[config.mk]
export PLATFORM = asap7
export DESIGN_NAME = bcd_countdown_timer
export DESIGN_NICKNAME = d
export VERILOG_FILES = /design/src/rtl/bcd_countdown_timer.sv
export SDC_FILE = /design/constraint.sdc
export NUM_CORES = 1
export LEC_CHECK = 0
export ABC_CLOCK_PERIOD_IN_PS = 605
export BUFFER_PORTS_ARGS = -buffer_cell BUFx2_ASAP7_75t_R
export CAP_MARGIN = 20
export CORE_AREA = 1.2 1.2 9.5 9.7
export CORNER = WC
export CTS_BUF_LIST = BUFx16f_ASAP7_75t_R
export CTS_CLUSTER_SIZE = 28
export DETAILED_ROUTE_END_ITERATION = 6
export DIE_AREA = 0 0 10.7 10.9
export PLACE_DENSITY_LB_ADDON = 0.15
export RECOVER_POWER = 100
export SETUP_SLACK_MARGIN = 2.0
export SLEW_MARGIN = 30
export SYNTH_ARGS = -nofsm -noshare
export SYNTH_HDL_FRONTEND = slang
export SYNTH_SLANG_ARGS = --single-unit
export TNS_END_PERCENT = 10
[constraint.sdc]
# times in ps, capacitances in fF
create_clock -name clk -period 605 [get_ports clk]
set_input_delay 181.5 -clock clk [delete_from_list [all_inputs] [get_ports clk]]
set_output_delay 181.5 -clock clk [all_outputs]
set_load 3 [all_outputs]
[src/rtl/bcd_countdown_timer.sv]
// Multi-digit BCD down-counter with load, pause/resume, terminal-count flag
// and optional auto-reload of the last loaded preset.
module bcd_countdown_timer #(
  parameter int unsigned DIGITS      = 4,
  parameter bit          AUTO_RELOAD = 1'b0
) (
  input  logic                  clk,
  input  logic                  rst_n,
  input  logic                  load,
  input  logic [4*DIGITS-1:0]   load_val,
  input  logic                  start,
  input  logic                  pause,
  input  logic                  tick,
  output logic [4*DIGITS-1:0]   count,
  output logic                  busy,
  output logic                  done,
  output logic                  expired,
  output logic                  load_err
);

  localparam int unsigned W = 4 * DIGITS;

  typedef enum logic [1:0] {
    ST_IDLE    = 2'd0,
    ST_RUN     = 2'd1,
    ST_PAUSED  = 2'd2,
    ST_EXPIRED = 2'd3
  } state_t;

  state_t         state;
  logic [W-1:0]   reload_q;
  logic [W-1:0]   dec_c;
  logic [W-1:0]   san_c;
  logic           bad_c;
  logic           count_zero_c;
  logic           count_one_c;

  // One BCD decrement: zero digits wrap to 9 and pass the borrow upward
  always_comb begin
    logic borrow;
    dec_c  = count;
    borrow = 1'b1;
    for (int unsigned i = 0; i < DIGITS; i++) begin
      if (borrow) begin
        if (count[4*i +: 4] == 4'd0) begin
          dec_c[4*i +: 4] = 4'd9;
        end else begin
          dec_c[4*i +: 4] = count[4*i +: 4] - 4'd1;
          borrow          = 1'b0;
        end
      end
    end
  end

  // Clamp non-BCD digits of the preset to 9 and flag that it happened
  always_comb begin
    san_c = load_val;
    bad_c = 1'b0;
    for (int unsigned i = 0; i < DIGITS; i++) begin
      if (load_val[4*i +: 4] > 4'd9) begin
        san_c[4*i +: 4] = 4'd9;
        bad_c           = 1'b1;
      end
    end
  end

  assign count_zero_c = (count == '0);
  assign count_one_c  = (count == W'(1));

  // Control FSM, count register and pulse outputs
  always_ff @(posedge clk or negedge rst_n) begin
    if (!rst_n) begin
      state    <= ST_IDLE;
      count    <= '0;
      reload_q <= '0;
      done     <= 1'b0;
      load_err <= 1'b0;
    end else begin
      done     <= 1'b0;
      load_err <= 1'b0;
      if (load) begin
        count    <= san_c;
        reload_q <= san_c;
        load_err <= bad_c;
        state    <= ST_IDLE;
      end else begin
        case (state)
          ST_IDLE: begin
            if (start) begin
              if (count_zero_c) begin
                state <= ST_EXPIRED;
                done  <= 1'b1;
              end else begin
                state <= ST_RUN;
              end
            end
          end
          ST_RUN: begin
            if (pause) begin
              state <= ST_PAUSED;
            end else if (tick) begin
              if (count_one_c) begin
                done <= 1'b1;
                if (AUTO_RELOAD && (reload_q != '0)) begin
                  count <= reload_q;
                end else begin
                  count <= '0;
                  state <= ST_EXPIRED;
                end
              end else if (!count_zero_c) begin
                count <= dec_c;
              end
            end
          end
          ST_PAUSED: begin
            // A held pause keeps the timer suspended; start alone resumes
            if (start && !pause) begin
              state <= ST_RUN;
            end
          end
          ST_EXPIRED: begin
            count <= '0;
          end
          default: begin
            state <= ST_IDLE;
          end
        endcase
      end
    end
  end

  // Levels decoded straight from the state register
  assign busy    = (state == ST_RUN);
  assign expired = (state == ST_EXPIRED);

endmodule

# [Word-level counts from Yosys, hierarchy flattened]
# Cells that the tools add are included.
[totals] register_bits=20 inputBits=22 elab_cells=86
[op_classes] addsub=4 magnitude_cmp=4 n_eq_ne=14 muxes=42 reduce_logical=15
[ops] cell="$mux 16" n=5
[ops] cell="$mux 4" n=11
[ops] cell="$pmux 16 s2" n=1
[ops] cell="$reduce_and 5->1" n=4
[ops] cell="$eq 16x1->1 const B" n=1
[ops] cell="$gt 4x4->1 const B" n=4
[ops] cell="$logic_not 16->1" n=1
[ops] cell="$logic_not 4->1" n=4
[ops] cell="$mux 1" n=16
[ops] cell="$sub 4x1->4 const B" n=4
[ops] cell="$mux 2" n=7
[ops] cell="$ne 3x3->1 const B" n=4
[ops] cell="$ne 4x2->1 const B" n=3
[ops] cell="$ne 4x3->1 const B" n=2
[ops] cell="$pmux 2 s3" n=1
[ops] cell="$eq 2x2->1 const B" n=2
[ops] cell="$ne 4x4->1 const B" n=1
[ops] cell="$reduce_and 4->1" n=1
[ops] cell="$reduce_bool 4->1" n=1
[ops] cell="$reduce_bool 3->1" n=1
[ops] cell="$eq 2x1->1 const B" n=1
[ops] cell="$logic_not 2->1" n=1
[ops] cell="$pmux 1 s2" n=1
[ops] cell="$logic_and 1x1->1" n=1
[ops] cell="$logic_not 1->1" n=1

# [Longest topological paths before layout]
# Gate-level depths: netlist of the first run.
[depth] depth_word=11 ltp_mapped=7

# [Least setup slack after synthesis of the first run]
# OpenSTA, ideal clock, no wires.
[synth_path] path_kind="reg2reg" from="reg state[0]" to="reg count[9]" setup_time_ps=12.1 t_arrival_ps=453.2 t_required_ps=592.9 slack_ps=139.6 stages_incl_launch_ff=6 cell_sequence="DFFASRHQNx1 -> INVx1 -> AOI211x1 -> OA31x2 -> OR4x2 -> OA21x2"
[synth_between] elab_chain_len=3 word_cells_on_any_way=10
[synth_rtl] item="start: declaration" line_no="30" text="state_t state;"
[synth_rtl] item="start signal: assignment" line_no="73" text="state <= ST_IDLE;"
[synth_rtl] item="start signal: assignment" line_no="85" text="state <= ST_IDLE;"
[synth_rtl] item="start signal: assignment" line_no="91" text="state <= ST_EXPIRED;"
[synth_rtl] item="$eq 2x1->1 / $eq 2x2->1 (equally long branches)" line_no="87" text="case (state)"
[synth_rtl] item="$ne 4x2->1 (no line) (tied with other cells)"
[synth_rtl] item="$reduce_and 5->1 (no line) / $mux 16 (equally long branches)"
[synth_rtl] item="end signal: assignment" line_no="82" text="count <= san_c;"
[synth_rtl] item="end signal: assignment" line_no="105" text="count <= reload_q;"
[synth_rtl] item="end: declaration" line_no="14" text="output logic [4*DIGITS-1:0] count,"
# Several ways; a longest one is shown, not always the timed one.
# A chain may end at the register's enable or synchronous reset.

# [Final worst setup path of the first run]
[layout_path] from="reg state[0]" to="out busy"
[layout_between] elab_chain_len=1
[layout_rtl] item="$eq 2x1->1" line_no="133" text="assign busy = (state == ST_RUN);"
[layout_rtl] item="end: declaration" line_no="15" text="output logic busy,"
# No other way between the ends.

==> flow_metrics.env, run 1 <==
export IMPL_drv_cap=0
export IMPL_synthArstFlopShare=1.00
export IMPL_cp_data_required_time_ps=424
export IMPL_p_leak_nw=279
export IMPL_tns_ps=0
export IMPL_io_pins=42
export IMPL_ys_warn_count=1
export IMPL_fin_crit_ps=507
export IMPL_grt_pass1_wl_um=885
export IMPL_crit_path_max_fanout=9
export IMPL_yosysTopAreaCellShare=0.322
export IMPL_startpoint="state[0]$_DFFE_PN0P_"
export IMPL_die_h_um=10.9
export IMPL_use_m2=0.137
export IMPL_busiest_layer="M2"
export IMPL_synth_area_um2=23.5
export IMPL_routed_wl_um=578
export IMPL_die_x_um=10.7
export IMPL_drive_gt1_frac=0.421
export IMPL_drc=0
export IMPL_cts_buffers=3
export IMPL_rows=30
export IMPL_status="finished, final reports clean"
export IMPL_r2r_start="count[8]$_DFFE_PN0P_"
export IMPL_hold_buffers=0
export IMPL_synth_cell_types=31
export IMPL_synthTopCellsByArea="DFFASRHQNx1 (32%), OA21x2 (11%), INVx1 (5.8%)"
export IMPL_postCtsSetupBuffers=0
export IMPL_root_buffer="BUFx16f"
export IMPL_gp_congestion=0.550
export IMPL_num_vias=2124
export IMPL_num_fill_cells=401
export IMPL_cp_top_family="flip-flops"
export IMPL_hold_path_startpoint="count[10]$_DFFE_PN0P_"
export IMPL_drv_slew=0
export IMPL_rsz0062_at_grt="false"
export IMPL_nets=271
export IMPL_initial_core_util=0.354
export IMPL_path_cells="INVx1 > AND2x2 > BUFx2"
export IMPL_overflow=0
export IMPL_clk_latency_ps=50
export IMPL_portBuffers=41
export IMPL_clock_sinks=20
export IMPL_cts_tree="built"
export IMPL_tightest_slew_ps=142
export IMPL_coreArea_um2=66.5
export IMPL_dpl_hpwl_um=440
export IMPL_final_area_um2=29.5
export IMPL_period_share=0.838
export IMPL_wl_per_cell_um=1.88
export IMPL_ys_flop_type="DFFASRHQNx1"
export IMPL_fmax_ghz=1.97
export IMPL_slowest_delay_ps=120
export IMPL_grt_start_max_net_pins=21
export IMPL_gr_usage_all_layers=0.0584
export IMPL_antennaDiodeCount=0
export IMPL_cp_buffers_inverters=2
export IMPL_syn_area_per_cell_um2=0.124
export IMPL_yosysTopAreaCell="DFFASRHQNx1"
export IMPL_dr_pass1_iters=4
export IMPL_synth_seq_cells=20
export IMPL_crit_path_end_kind="primary output"
export IMPL_finalSetupViolCount=0
export IMPL_viasPerCell=6.92
export IMPL_drt_iter0_drc=69
export IMPL_yosysSeqAreaShare=0.322
export IMPL_path_class="reg -> out"
export IMPL_worst_slack_ps=98.0
export IMPL_m2_length_um=236
export IMPL_utilization=0.443
export IMPL_synthTopCellsByCount="INVx1 (31), OA21x2 (26), DFFASRHQNx1 (20), AND3x1 (10)"
export IMPL_startpoint_type="flop"
export IMPL_synth_most_common_cell="INVx1"
export IMPL_grt_util_m4=0.0215
export IMPL_hold_violations=0
export IMPL_cts_resized=0
export IMPL_synthCells=189
export IMPL_synthToLayoutAreaGrowth_pct=25.4
export IMPL_place_area_um2=28.6
export IMPL_m4_length_um=53
export IMPL_clk_pin_slew_ps=15
export IMPL_vdd_drop_max_mv=1.47
export IMPL_power_density_nw_per_um2=5350
export IMPL_slew_headroom=0.556
export IMPL_hold_path_class="reg -> reg"
export IMPL_use_m3=0.106
export IMPL_final_antenna_net_count=0
export IMPL_htreeDepth=1
export IMPL_dp_slack_ps=98.4
export IMPL_clk_path_buf_depth=2
export IMPL_grt_pass1_vias=1884
export IMPL_slowest_stage="DFFASRHQNx1"
export IMPL_die_area_um2=117
export IMPL_wl_m3_um=265
export IMPL_arrival_ps=325
export IMPL_fin_skew_ps=1.85
==> flip-flops by register name, summed over array words and instances (netlist names) <==
register and count:
count 16, done 1, load_err 1, state 2
==> worst register-to-register path, stage by stage (launching register included) <==
cell and delay, ps:
DFFASRHQNx1 112, AND4x1 91, AND4x1 87, OA31x2 81
AO221x1 46, OA21x2 33
==> final timing paths <==
path                                    endpoint  slack (ps)  cells after the start
setup / recovery                            busy          98                      3
hold / removal             count[10]$_DFFE_PN0P_         121                      2
setup reg to reg            count[0]$_DFFE_PN0P_         125                      5
hold reg to reg            count[10]$_DFFE_PN0P_         121                      2
max in group asynchronous   state[1]$_DFFE_PN0P_         420                      1
min in group asynchronous   count[9]$_DFFE_PN0P_         155                      1
==> layer usage <==
layer / up-vias / share of wire
M5: 0 / 0.040
M7: - / 0
M3: 138 / 0.46
M1: 789 / -
M6: 0 / 0
M2: 1168 / 0.41
M4: 29 / 0.092
==> cell usage in the layout (no fill, tap or decap) <==
| master | netlist | final |
|---|---|---|
| OA211x2 | 7 | 7 |
| AOI211x1 | 1 | 1 |
| OR2x2 | 3 | 3 |
| OR3x1 | 6 | 6 |
| NAND3x1 | 1 | 1 |
| OR4x1 | 1 | 1 |
| AO32x1 | 8 | 8 |
| NAND2x1 | 7 | 7 |
| AND4x1 | 5 | 5 |
| AO221x1 | 4 | 4 |
| DFFASRHQNx1 | 20 | 20 |
| AO21x1 | 8 | 8 |
| AND3x1 | 10 | 10 |
| AOI221x1 | 1 | 1 |
| AND2x2 | 8 | 8 |
| OA31x2 | 1 | 1 |
| OR5x2 | 2 | 2 |
| NOR2x1 | 7 | 9 |
| AND4x2 | 2 | 2 |
| AO22x1 | 6 | 7 |
| AOI21x1 | 2 | 2 |
| NOR3x1 | 2 | 2 |
| INVx1 | 31 | 31 |
| AO33x2 | 1 | 1 |
| OA21x2 | 26 | 26 |
| OR4x2 | 7 | 7 |
| TIEHIx1 | 1 | 20 |
| BUFx2 | 7 | 44 |
| BUFx16f | 0 | 3 |
==> layout make-up <==
| cell class | instances | area, um^2 | area share |
|---|---|---|---|
| inverter | 31 | 1.36 | 0.0460 |
| tie | 20 | 0.875 | 0.0297 |
| tap | 60 | 1.75 | 0.0593 |
| sequential | 20 | 7.58 | 0.257 |
| multi-input combinational | 129 | 13.7 | 0.466 |
| clock buffer | 3 | 0.962 | 0.0326 |
| timing repair buffer | 44 | 3.21 | 0.109 |
==> power by group <==
group	internal [mW]	leakage, nW	switching, mW
clock	0.0268	21.2	0.0119
combinational	0.0343	211	0.0364
sequential	0.0371	46.4	0.0110
==> per-stage QoR <==
| stage | hold slack (ps) | total power [mW] | cells |
|---|---|---|---|
| final | 121 | 0.158 | 307 |
| after global routing | 130 | 0.164 | 307 |
| after CTS | 119 | 0.159 | 307 |
| after detailed placement | 119 | 0.120 | 304 |
| after global placement | 117 | 0.120 | 304 |
| after floorplan | 130 | 0.103 | 208 |
==> cells by family after synthesis <==
| family | count (synthesis) | synth area share |
|---|---|---|
| compound gates | 66 | 0.323 |
| buf+inv | 39 | 0.0856 |
| flops | 20 | 0.322 |
| other cells | 1 | 0.00186 |
| simple gates | 63 | 0.267 |
Note: power is estimated with default switching activity, not from simulation.
==> run 2, diff against run 1 <==
--- a/config.mk
+++ b/config.mk
@@ -5,7 +5,7 @@
 export SDC_FILE = /design/constraint.sdc
 export NUM_CORES = 1
 export LEC_CHECK = 0
-export ABC_CLOCK_PERIOD_IN_PS = 605
+export ABC_CLOCK_PERIOD_IN_PS = 520
 export BUFFER_PORTS_ARGS = -buffer_cell BUFx2_ASAP7_75t_R
 export CAP_MARGIN = 20
 export CORE_AREA = 1.2 1.2 9.5 9.7
==> constraint.sdc (replaced) <==
# times in ps, capacitances in fF
create_clock -name clk -period 520 [get_ports clk]
set_input_delay 156 -clock clk [delete_from_list [all_inputs] [get_ports clk]]
set_output_delay 156 -clock clk [all_outputs]
set_load 3 [all_outputs]
==> flow_metrics.env, run 2 (synthesized netlist as in run 1, its figures left out) <==
export IMPL_status="finished, final reports clean"
export IMPL_crit_path_end_kind="primary output"
export IMPL_fmax_ghz=2.06
export IMPL_drc=0
export IMPL_final_common_cell="BUFx2"
export IMPL_crit_path_max_fanout=9
export IMPL_drv_slew=0
export IMPL_grt_start_max_net_pins=21
export IMPL_initial_core_util=0.354
export IMPL_htreeDepth=1
export IMPL_startpoint_type="flop"
export IMPL_tns_ps=0
export IMPL_num_fill_cells=388
export IMPL_wl_per_cell_um=1.91
export IMPL_m4_length_um=40
export IMPL_antennaDiodeCount=0
export IMPL_cts_buffers=3
export IMPL_utilization=0.451
export IMPL_slowest_stage="DFFASRHQNx1"
export IMPL_grt_pass1_vias=1913
export IMPL_portBuffers=41
export IMPL_root_buffer="BUFx16f"
export IMPL_gr_usage_all_layers=0.0603
export IMPL_largest_register_ffs=16
export IMPL_hold_buffers=0
export IMPL_fin_crit_ps=486
export IMPL_arrival_ps=330
export IMPL_cp_data_required_time_ps=364
export IMPL_slew_headroom=0.561
export IMPL_viasPerCell=6.74
export IMPL_dp_slack_ps=46.7
export IMPL_multi_input_area_um2=13.8
export IMPL_wl_m3_um=277
export IMPL_cts_resized=0
export IMPL_clk_pin_slew_ps=15
export IMPL_clk_path_buf_depth=2
export IMPL_postCtsSetupBuffers=0
export IMPL_drive_gt1_frac=0.441
export IMPL_synthToLayoutAreaGrowth_pct=27.6
export IMPL_hold_violations=0
export IMPL_dr_pass1_iters=4
export IMPL_path_cells="INVx1 > AND2x2 > BUFx2"
export IMPL_io_pins=42
export IMPL_final_antenna_net_count=0
export IMPL_grt_pass1_wl_um=919
export IMPL_overflow=0
export IMPL_routed_wl_um=599
export IMPL_power_density_nw_per_um2=6250
export IMPL_hold_path_class="reg -> reg"
export IMPL_final_cell_mix="BUFx2 (51), INVx1 (31), OA21x2 (26), DFFASRHQNx1 (20), TIEHIx1 (20)"
export IMPL_coreArea_um2=66.5
export IMPL_m2_length_um=259
export IMPL_path_class="reg -> out"
export IMPL_clock_sinks=20
export IMPL_die_area_um2=117
export IMPL_dpl_hpwl_um=455
export IMPL_seq_area_um2=7.58
export IMPL_cts_tree="built"
export IMPL_p_leak_nw=288
export IMPL_rsz0062_at_grt="false"
export IMPL_top_regs="count: 16 flops, state: 2 flops"
export IMPL_slowest_delay_ps=123
export IMPL_clk_latency_ps=51
export IMPL_fin_skew_ps=2.35
export IMPL_die_x_um=10.7
export IMPL_period_share=0.934
export IMPL_rows=30
export IMPL_tightest_slew_ps=141
export IMPL_vdd_drop_max_mv=1.66
export IMPL_top_register="count"
export IMPL_worst_slack_ps=34.2
export IMPL_num_vias=2117
export IMPL_drt_iter0_drc=32
export IMPL_drv_cap=0
export IMPL_die_h_um=10.9
export IMPL_nets=278
export IMPL_gp_congestion=0.564
export IMPL_finalSetupViolCount=0
==> run 2: changes by cell type in the layout (fill, tap and decap cells not counted) <==
cell,previous run,this run
AO22x1,7,6
AO22x2,0,1
BUFx2,44,51
==> run 2: final timing paths <==
path,startpoint,end,slack [ps],cells past startpoint
max in group asynchronous,rst_n,count[7]$_DFFE_PN0P_,361,1
hold reg to reg,count[10]$_DFFE_PN0P_,count[10]$_DFFE_PN0P_,117,2
setup reg to reg,state[0]$_DFFE_PN0P_,count[11]$_DFFE_PN0P_,45,5
min in group asynchronous,rst_n,count[9]$_DFFE_PN0P_,128,1
hold / removal,count[10]$_DFFE_PN0P_,count[10]$_DFFE_PN0P_,117,2
setup / recovery,state[0]$_DFFE_PN0P_,busy,34,3
==> run 2: area by class of cell <==
cell class,instances,share of cell area
tie cells,20,0.0292
multi-input cells,129,0.459
clock buffers,3,0.0321
inverters,31,0.0452
well taps,60,0.0583
flip-flops and latches,20,0.253
repair buffers,51,0.124
==> run 2: layer usage <==
metal / share of wire / track usage / up-vias
M1: - / - / 803
M2: 0.43 / 0.145 / 1185
M3: 0.46 / 0.113 / 104
M4: 0.067 / 0.0166 / 25
M5: 0.035 / 0.0193 / 0
M6: 0 / 0 / 0
M7: 0 / 0 / -
==> run 2: power breakdown <==
part           internal (mW)  total (mW)  switching (mW)
Clock                 0.0312      0.0456          0.0143
Sequential            0.0432      0.0532         0.00998
Combinational         0.0425      0.0888          0.0460
Total                  0.117       0.188          0.0703
==> run 2: through the flow <==
step | power (mW) | hold WS, ps | std cells | cell area [um^2]
floorplan | 0.119 | 128 | 208 | 24.3
finish | 0.188 | 117 | 314 | 30.0
global placement | 0.143 | 118 | 311 | 29.2
CTS | 0.188 | 118 | 314 | 30.1
detailed placement | 0.143 | 117 | 311 | 29.2
global route | 0.194 | 124 | 314 | 30.0
==> run 2: critical path: cells and delay by family (launching register included) <==
family,cells,cell delay [ps]
and+or+nand+nor,1,48
DFF,1,123
buffers and inverters,2,107
